**config.mk**
```make
export PLATFORM = asap7
export DESIGN_NAME = lg_gate_pipe
export DESIGN_NICKNAME = d
export VERILOG_FILES = /design/src/rtl/lg_gate_pkg.sv /design/src/rtl/lg_gate_func.sv /design/src/rtl/lg_gate_pipe.sv
export SDC_FILE = /design/constraint.sdc
export NUM_CORES = 1
export LEC_CHECK = 0
export BUFFER_PORTS_ARGS = -buffer_cell BUFx2_ASAP7_75t_R
export CORE_AREA = 1 1 6.7 9.7
export CORNER = TC
export DETAILED_ROUTE_END_ITERATION = 7
export DIE_AREA = 0 0 7.7 10.7
export GPL_ROUTABILITY_DRIVEN = 0
export GPL_TIMING_DRIVEN = 0
export PLACE_DENSITY = 0.87
export SYNTH_ARGS = -nofsm -noshare
export SYNTH_HDL_FRONTEND = slang
export SYNTH_SLANG_ARGS = --single-unit
```
**constraint.sdc**
```tcl
# times in ps, capacitances in fF
create_clock -name clk -period 600 [get_ports clk]
set_clock_uncertainty 5 [all_clocks]
set_input_delay 120 -clock clk [delete_from_list [all_inputs] [get_ports clk]]
set_output_delay 120 -clock clk [all_outputs]
set_load 5 [all_outputs]
```
**src/rtl/lg_gate_pkg.sv**
```systemverilog
// Shared encodings for the lg_gate family: OP width, OP codes and the gate enumeration.
package lg_gate_pkg;

    localparam int LG_OP_W = 3;

    localparam logic [LG_OP_W-1:0] LG_OP_INV  = 3'd0;
    localparam logic [LG_OP_W-1:0] LG_OP_BUF  = 3'd1;
    localparam logic [LG_OP_W-1:0] LG_OP_AND  = 3'd2;
    localparam logic [LG_OP_W-1:0] LG_OP_OR   = 3'd3;
    localparam logic [LG_OP_W-1:0] LG_OP_NAND = 3'd4;
    localparam logic [LG_OP_W-1:0] LG_OP_NOR  = 3'd5;
    localparam logic [LG_OP_W-1:0] LG_OP_XOR  = 3'd6;
    localparam logic [LG_OP_W-1:0] LG_OP_XNOR = 3'd7;

    typedef enum logic [LG_OP_W-1:0] {
        LG_INV  = LG_OP_INV,
        LG_BUF  = LG_OP_BUF,
        LG_AND  = LG_OP_AND,
        LG_OR   = LG_OP_OR,
        LG_NAND = LG_OP_NAND,
        LG_NOR  = LG_OP_NOR,
        LG_XOR  = LG_OP_XOR,
        LG_XNOR = LG_OP_XNOR
    } lg_gate_e;

endpackage

```
**src/rtl/lg_gate_func.sv**
```systemverilog
// Combinational bitwise gate: selects one of eight 74-series functions of A/B by OP.
module lg_gate_func
    import lg_gate_pkg::*;
#(
    parameter int WIDTH = 8
) (
    input  logic [LG_OP_W-1:0] i_op,
    input  logic [WIDTH-1:0]   i_a,
    input  logic [WIDTH-1:0]   i_b,
    output logic [WIDTH-1:0]   o_y
);

    lg_gate_e w_sel;

    assign w_sel = lg_gate_e'(i_op);

    always_comb begin
        o_y = '0;
        case (w_sel)
            LG_INV:  o_y = ~i_a;
            LG_BUF:  o_y = i_a;
            LG_AND:  o_y = i_a & i_b;
            LG_OR:   o_y = i_a | i_b;
            LG_NAND: o_y = ~(i_a & i_b);
            LG_NOR:  o_y = ~(i_a | i_b);
            LG_XOR:  o_y = i_a ^ i_b;
            LG_XNOR: o_y = ~(i_a ^ i_b);
            default: o_y = '0;
        endcase
    end

endmodule

```
**src/rtl/lg_gate_pipe.sv**
```systemverilog
// Registered gate lane with valid/ready handshake, one-deep result register and accept counter.
// Optional Y_PAR (XOR-reduction of Y) when LG_GATE_PARITY_EN is defined.
module lg_gate_pipe
    import lg_gate_pkg::*;
#(
    parameter int WIDTH = 8,
    parameter int CNT_W = 16
) (
    input  logic               clk,
    input  logic               rst,
    input  logic               in_valid,
    output logic               in_ready,
    input  logic [LG_OP_W-1:0] OP,
    input  logic [WIDTH-1:0]   A,
    input  logic [WIDTH-1:0]   B,
    output logic               out_valid,
    input  logic               out_ready,
    output logic [WIDTH-1:0]   Y,
    output logic [LG_OP_W-1:0] Y_OP,
    output logic [CNT_W-1:0]   xfer_cnt
`ifdef LG_GATE_PARITY_EN
    ,
    output logic               Y_PAR
`endif
);

    logic               r_valid;
    logic [WIDTH-1:0]   r_y;
    logic [LG_OP_W-1:0] r_op;
    logic [CNT_W-1:0]   r_cnt;
    logic [WIDTH-1:0]   w_f;
    logic               w_accept;

    lg_gate_func #(.WIDTH(WIDTH)) u_func (
        .i_op (OP),
        .i_a  (A),
        .i_b  (B),
        .o_y  (w_f)
    );

    // Output slot frees up when empty or being drained this cycle.
    assign in_ready = !r_valid || out_ready;
    assign w_accept = in_valid && in_ready;

    always_ff @(posedge clk or posedge rst) begin
        if (rst) begin
            r_valid <= 1'b0;
            r_y     <= '0;
            r_op    <= '0;
            r_cnt   <= '0;
        end else if (w_accept) begin
            r_valid <= 1'b1;
            r_y     <= w_f;
            r_op    <= OP;
            r_cnt   <= r_cnt + CNT_W'(1);
        end else if (out_ready) begin
            r_valid <= 1'b0;
        end
    end

`ifdef LG_GATE_PARITY_EN
    logic r_par;

    always_ff @(posedge clk or posedge rst) begin
        if (rst) begin
            r_par <= 1'b0;
        end else if (w_accept) begin
            r_par <= ^w_f;
        end
    end

    assign Y_PAR = r_par;
`endif

    assign out_valid = r_valid;
    assign Y         = r_y;
    assign Y_OP      = r_op;
    assign xfer_cnt  = r_cnt;

endmodule

```
==> summary.md, run 1 <==
| Metric | Value |
|---|---|
| Max incr delay on CP | 27 ps |
| Clock Tree Buf Depth | 2 |
| Status | completed |
| Net count reported at finish | 302 |
| GRT Overall Usage | 7.31% |
| Design area | 34.3 um^2 |
| Residual DRC | 0 |
| Core area | 47.5 um^2 |
| Rel. slew slack | 26.3% |
| Sw Ratio | 42.4% |
| CP Data Arrival Time | 208 ps |
| Slowest cell on crit path | BUFx2 |
| Psw | 80.4 uW |
| Cell Chain, Critical Path | BUFx2, OR2x2, BUFx2, BUFx2 |
| H-tree depth | 1 |
| DRT Wirelength | 471 um |
| Final Critical Period | 333 ps |
| Sequential share of power | 41.1% |
| Largest net degree at the start of global routing | 29 |
| Commonest cells after routing, fill and taps aside | 61 x BUFx2, 40 x INVx1, 28 x DFFASRHQNx1, 28 x TIEHIx1, 21 x NAND2x1 |
| Min-delay worst type | reg2reg |
| WP depth | 4 |
| Most used cell, CP | BUFx2 |
| Ports | 52 |
| Hold buffers post-CTS | 0 |
| Starting Density | 57.8% |
| First-pass DRT Iterations | 4 |
| # rows | 31 |
| RR Endpoint | xfer_cnt[13] |
| DR WL/cell | 1.39 um |
| Clk pwr share | 11.8% |
| Worst slew pin tran | 236 ps |
| Vias per cell | 5.67 |
| Total inserted antenna cells | 0 |
| Total number of vias | 1927 |
| Mapped Avg Cell Area | 0.138 um^2 |
| First-pass GRT wire length | 791 um |
| Share of the synthesized area in the top cell type | 38.7% |
| Fin crit share | 55.5% |
| Synth Register Bits | 28 |
| Clk root buf | BUFx2 |
| Dpl ws | 267 ps |
| Congestion Overflow GR | 0 |
| Worst Path Class, Setup | in2out |
| Critical Path Fanout Max | 2 |
| Final Max Slew Viols | 0 |
| Count of final hold-check violations | 0 |
| RSZ-0062 raised after global routing | no |
| Area leader, netlist | DFFASRHQNx1 |
| WHS Path Cells | 1 |
| Fmax | 3000 MHz |
| Delay-heaviest family, CP | buffers and inverters |
| Synth cell types | 22 |
| Postcts setup bufs | 0 |
| Comb pwr share | 47.1% |
| Die Wd | 7.70 um |
| Iteration-0 DRC count of the detailed router | 29 |
| PwrDens | 5540 nW/um^2 |
| Die height | 10.7 um |
| # setup viols final | 0 |
| CTS tree | done |
| Internal Power | 109 uW |
| Cells after Synth | 198 |
| Die area | 82.4 um^2 |
| Data required time at the worst endpoint | 475 ps |
| Vias in the first global route | 1980 |
| Buf/Inv on CP | 3 |
| Worst skew pair latency | 53 ps |
| Dpl cell area | 34.0 um^2 |
| Startpoint types | primary input |
| FF-to-FF path depth | 5 |
| R2r setup slk | 315 ps |
| Post-Syn Area | 27.4 um^2 |
| Most common cell after layout, fill and taps aside | BUFx2 |
| ANT nets after route | 0 |
| Crit path to | in_ready |
| FF-to-FF Start | xfer_cnt[0] |
| Leakage | 0.0217 uW |
| PostCTS Resize Cnt | 0 |
| Port Buffer Count | 49 |
| Kind of end point of the critical path | output port |
| Max cap viols | 0 |
| VDD IR max | 3.33 mV |
| Proportion of layout cells with a drive suffix above 1 | 41.7% |
| Final setup margin | 267 ps |
| Count of filler cells inserted in the layout | 263 |
| Area contributors post-synth | DFFASRHQNx1 39%, NAND2x1 6.7%, INVx1 6.4% |
| Register area share after synthesis | 38.7% |
| TritonCTS Sinks | 28 |
| Final TNS setup | 0 ps |
| Num CTS Buffers | 3 |
| Reg clk slew, reported paths | 46 ps |
| Critical path origin | out_ready |
| DP HPWL | 390 um |
| Synthesis Warnings | 1 |
| Layout area overhead | 25.0% |
-- sequential cells by signal, summed over array words and instances, names as in the netlist --
register	cells
Y_OP	3
out_valid	1
Y	8
xfer_cnt	16
-- cell usage after synthesis --
master,number
XNOR2x1,2
AND2x2,3
XNOR2x2,10
OA211x2,8
AOI22x1,8
OA222x2,8
OR3x1,7
NOR2x1,10
OA21x2,4
OR5x1,2
NAND2x1,21
OR2x2,3
OR4x1,4
BUFx2,9
BUFx6f,1
TIEHIx1,1
INVx1,40
DFFASRHQNx1,28
MAJx2,8
OAI21x1,12
XOR2x2,8
OR4x2,1
-- cell families (layout without fill, tap and decap cells) --
kind of cell | Yosys count | after routing | share of synthesized area (%)
and+or+nand+nor | 51 | 51 | 16.8
DFF | 28 | 28 | 38.7
buffers and inverters | 50 | 103 | 9.31
adders and majority gates | 8 | 8 | 3.83
other | 1 | 28 | 0.160
xor gates and xnor gates | 20 | 20 | 11.8
AOI/OAI and AO/OA | 40 | 40 | 19.4
-- layer usage --
metal | track usage [%] | up-vias | share of wire [%] | routed length (um)
M7 | 0 | - | 0 | 0
M6 | 0 | 0 | 0 | 0
M5 | 3.47 | 0 | 5.1 | 24
M1 | - | 782 | - | -
M4 | 2.79 | 25 | 9.1 | 43
M3 | 17.0 | 81 | 56 | 262
M2 | 11.9 | 1039 | 30 | 140
-- worst min-delay path by stage --
stage	from	slack, ps	endpoint
2_1_floorplan	Y[0]	50	Y[0]
4_1_cts	Y[5]	51	Y[5]
5_1_grt	Y[4]	53	Y[4]
6_report	Y[6]	51	Y[6]
3_3_place_gp	Y[2]	52	Y[2]
3_5_place_dp	Y[7]	52	Y[7]
-- metrics by stage --
stage / power, uW / std cells / util, % / hold WS, ps
final: 190 / 340 / 72.2 / 50.6
after global routing: 197 / 340 / 72.2 / 52.9
after CTS: 191 / 340 / 72.2 / 50.7
after detailed placement: 170 / 336 / 71.6 / 51.9
after global placement: 169 / 336 / 71.6 / 52.0
after floorplan: 146 / 225 / - / 50.2
-- power groups by stage --
| stage | combinational, uW | sequential [uW] | clock [uW] |
|---|---|---|---|
| 6_report | 89.4 | 78.0 | 22.4 |
| 5_1_grt | 93.1 | 79.2 | 24.6 |
| 4_1_cts | 90.2 | 78.0 | 22.9 |
| 3_5_place_dp | 90.0 | 79.9 | 0 |
| 3_3_place_gp | 89.0 | 79.7 | 0 |
| 2_1_floorplan | 67.9 | 78.0 | 0 |
-- cell type report --
class | count | area (um^2) | share of cell area, %
buffer | 10 | 0.802 | 2.34
clock buffer | 3 | 0.219 | 0.638
clock inverter | 1 | 0.0729 | 0.213
tie | 28 | 1.22 | 3.57
tap | 62 | 1.81 | 5.28
timing repair buffer | 49 | 3.57 | 10.4
sequential | 28 | 10.6 | 31.0
multi-input combinational | 119 | 14.2 | 41.4
inverter | 40 | 1.75 | 5.11
No activity file was read; power rests on OpenSTA's default activity.
==> inputs of run 2 (changes only) <==
--- a/config.mk
+++ b/config.mk
@@ -5,14 +5,15 @@
 export SDC_FILE = /design/constraint.sdc
 export NUM_CORES = 1
 export LEC_CHECK = 0
+export ABC_AREA = 1
 export BUFFER_PORTS_ARGS = -buffer_cell BUFx2_ASAP7_75t_R
-export CORE_AREA = 1 1 6.7 9.7
+export CORE_AREA = 1 1 7.4 10.7
 export CORNER = TC
 export DETAILED_ROUTE_END_ITERATION = 7
-export DIE_AREA = 0 0 7.7 10.7
+export DIE_AREA = 0 0 8.4 11.7
 export GPL_ROUTABILITY_DRIVEN = 0
 export GPL_TIMING_DRIVEN = 0
-export PLACE_DENSITY = 0.87
+export PLACE_DENSITY = 0.82
 export SYNTH_ARGS = -nofsm -noshare
 export SYNTH_HDL_FRONTEND = slang
 export SYNTH_SLANG_ARGS = --single-unit
==> constraint.sdc (replaced) <==
# times in ps, capacitances in fF
create_clock -name clk -period 310 [get_ports clk]
set_clock_uncertainty 5 [all_clocks]
set_input_delay 62 -clock clk [delete_from_list [all_inputs] [get_ports clk]]
set_output_delay 62 -clock clk [all_outputs]
set_load 5 [all_outputs]
==> summary.md, run 2 <==
| Metric | Value |
|---|---|
| Port Buffer Count | 50 (+2.0%) |
| DRT Wirelength | 570 um (+21%) |
| Internal Power | 216 uW (+98%) |
| Mapped Avg Cell Area | 0.119 um^2 (-14%) |
| TritonCTS Sinks | 28 (unchanged) |
| PostCTS Resize Cnt | 0 (unchanged) |
| ANT nets after route | 0 (unchanged) |
| Final setup margin | 39.7 ps (-228 ps) |
| GRT Overall Usage | 7.55% (+0.24 points) |
| Layout area overhead | 22.3% |
| Startpoint types | register |
| Worst slew pin tran | 248 ps (+12.7 ps) |
| Count of final hold-check violations | 0 (unchanged) |
| RSZ-0062 raised after global routing | no |
| Max reg flops | 16 (unchanged) |
| Vias per cell | 5.59 (-1.4%) |
| Fin crit share | 87.2% |
| Most common cell after layout, fill and taps aside | BUFx2 |
| Num CTS Buffers | 3 (unchanged) |
| Critical Path Fanout Max | 9 (+7) |
| Core area | 60.2 um^2 (+27%) |
| Rel. slew slack | 22.4% (-4.0 points) |
| Ports | 52 (unchanged) |
| DR WL/cell | 1.34 um (-3.0%) |
| Net count reported at finish | 378 (+25%) |
| Synth Flop Type | DFFASRHQNx1 |
| Post-Syn Area | 32.6 um^2 (+19%) |
| Total inserted antenna cells | 0 (unchanged) |
| Area leader, netlist | DFFASRHQNx1 |
| VDD IR max | 2.35 mV (-29%) |
| Proportion of layout cells with a drive suffix above 1 | 27.7% (-14 points) |
| Iteration-0 DRC count of the detailed router | 27 (-6.9%) |
| Synth cell types | 26 (+18%) |
| Starting Density | 54.1% (-3.6 points) |
| Sequential share of power | 36.2% (-4.9 points) |
| Reg clk slew, reported paths | 46 ps (about the same) |
| Worst Path Class, Setup | reg2reg |
| Dpl cell area | 39.5 um^2 (+16%) |
| Busiest grt layer | M3 |
| Worst skew pair latency | 52 ps (about the same) |
| Kind of end point of the critical path | register |
| Residual DRC | 0 (unchanged) |
| Clk pwr share | 13.6% (+1.8 points) |
| Share of the synthesized area in the top cell type | 32.6% (-6.2 points) |
| Final Critical Period | 270 ps |
| # rows | 35 (+13%) |
| Synth Register Bits | 28 (unchanged) |
| Data required time at the worst endpoint | 344 ps (-131 ps) |
| Area contributors post-synth | DFFASRHQNx1 33%, NAND2x1 11%, NOR2x1 9.4% |
| Commonest cells after routing, fill and taps aside | 60 x BUFx2, 48 x INVx1, 41 x NAND2x1 |
| Design area | 39.8 um^2 (+16%) |
| Synthesis Warnings | 1 (unchanged) |
| Hold buffers post-CTS | 0 (unchanged) |
| First-pass DRT Iterations | 2 (-2) |
| M2 Usage GRT | 14.5% (+2.6 points) |
| Die area | 98.3 um^2 (+19%) |
| Status | completed |
| Comb pwr share | 50.2% (+3.1 points) |
| Total number of vias | 2370 (+23%) |
| M4 GRT Util | 2.42% (-0.36 points) |
| Cells after Synth | 273 (+38%) |
| Leakage | 0.0271 uW (+25%) |
| Top post-synthesis cells by count | 48 x INVx1, 41 x NAND2x1, 35 x NOR2x1 |
| Pwr Total | 386 uW (+100%) |
| Psw | 169 uW (+110%) |
| Die height | 11.7 um (+9.3%) |
| Vias in the first global route | 2343 (+18%) |
| Clock Tree Buf Depth | 2 (unchanged) |
| Die Wd | 8.40 um (+9.1%) |
| Sw Ratio | 43.8% (+1.4 points) |
| Proportion of synthesized flip-flops having asynchronous set or reset | 100% (unchanged) |
| Min-delay worst type | in2reg |
| Final Max Slew Viols | 0 (unchanged) |
| Max cap viols | 0 (unchanged) |
| Final TNS setup | 0 ps (unchanged) |
| Count of filler cells inserted in the layout | 369 (+40%) |
| DP HPWL | 475 um (+22%) |
| Fmax | 3700 MHz |
| CTS tree | done |
| Fin Hold WS | 16.6 ps (-34.0 ps) |
| M3 Use GR | 17.5% (+0.48 points) |
| # setup viols final | 0 (unchanged) |
| Congestion Overflow GR | 0 (unchanged) |
| Postcts setup bufs | 0 (unchanged) |
| H-tree depth | 1 (unchanged) |
| PwrDens | 9680 nW/um^2 (+75%) |
| Most numerous cell in the Yosys netlist | INVx1 |
| Dpl ws | 34.0 ps (-233 ps) |
| CP Data Arrival Time | 304 ps (+96 ps) |
| First-pass GRT wire length | 971 um (+23%) |
| Largest net degree at the start of global routing | 29 (unchanged) |
| Clk root buf | BUFx2 |
| Register area share after synthesis | 32.6% (-6.2 points) |
run 2: cell count changes in the layout (fill, tap and decap cells not counted), moves of 8 or more:
cell     change
NOR2x1      +25
NAND2x1     +20
AO21x1      +17
AOI21x1     +17
AND2x2      +11
XNOR2x2     -10
AND3x1       +8
INVx1        +8
MAJx2        -8
OA211x2      -8
OA222x2      -8
run 2: logic make-up (layout without fill, tap and decap cells):
| group | after synthesis | after routing | share of synthesized area (%) |
|---|---|---|---|
| other cells | 1 | 28 | 0.134 |
| simple gates | 117 | 117 | 34.1 |
| compound gates | 56 | 56 | 19.1 |
| buf+inv | 62 | 116 | 9.62 |
| xor+xnor | 9 | 9 | 4.47 |
| flops | 28 | 28 | 32.6 |
run 2: final cells by class:
| cell class | count | area, um^2 | share of cell area, % |
|---|---|---|---|
| plain buffers | 9 | 0.714 | 1.79 |
| inverters | 53 | 2.42 | 6.07 |
| well taps | 70 | 2.04 | 5.12 |
| clock buffers | 4 | 0.394 | 0.988 |
| flip-flops and latches | 28 | 10.6 | 26.6 |
| repair buffers | 50 | 3.65 | 9.15 |
| multi-input cells | 182 | 18.8 | 47.2 |
| tie cells | 28 | 1.22 | 3.07 |
run 2: routing by layer:
metal  share of wire (%)  routed length [um]  up-vias
M3                    55                 315      110
M1                     -                   -      971
M4                   8.2                  47       26
M7                     0                   0        -
M6                     0                   0        0
M5                   3.9                  22        0
M2                    32                 185     1263
run 2: path summary, 6_finish.rpt:
| kind | cells after the start | endpoint | start | slack (ps) |
|---|---|---|---|---|
| setup / recovery | 5 | xfer_cnt[6] | out_valid | 40 |
| min in group asynchronous | 2 | xfer_cnt[15] | rst | 60 |
| setup reg to reg | 5 | xfer_cnt[6] | out_valid | 40 |
| hold reg to reg | 1 | xfer_cnt[14] | xfer_cnt[14] | 57 |
| hold / removal | 2 | out_valid | in_valid | 17 |
| max in group asynchronous | 2 | Y[5] | rst | 198 |
run 2: worst max-delay path: stages, from the launching register on:
cell and delay, ps:
DFFASRHQNx1 74, OAI21x1 54, NOR2x2 38, NAND2x2 26, NOR2x1 20, XOR2x2 37
run 2: power by group through the flow:
stage / clock [uW] / sequential (uW) / combinational [uW]
finish: 52.4 / 140 / 194
floorplan: 0 / 141 / 153
global route: 56.4 / 142 / 202
detailed placement: 0 / 144 / 195
CTS: 53.6 / 140 / 195
global placement: 0 / 143 / 193
run 2: through the flow:
stage	cells	util [%]
final	424	66.2
after global routing	424	66.2
after CTS	424	66.2
after detailed placement	420	65.5
after global placement	420	65.5
after floorplan	300	-
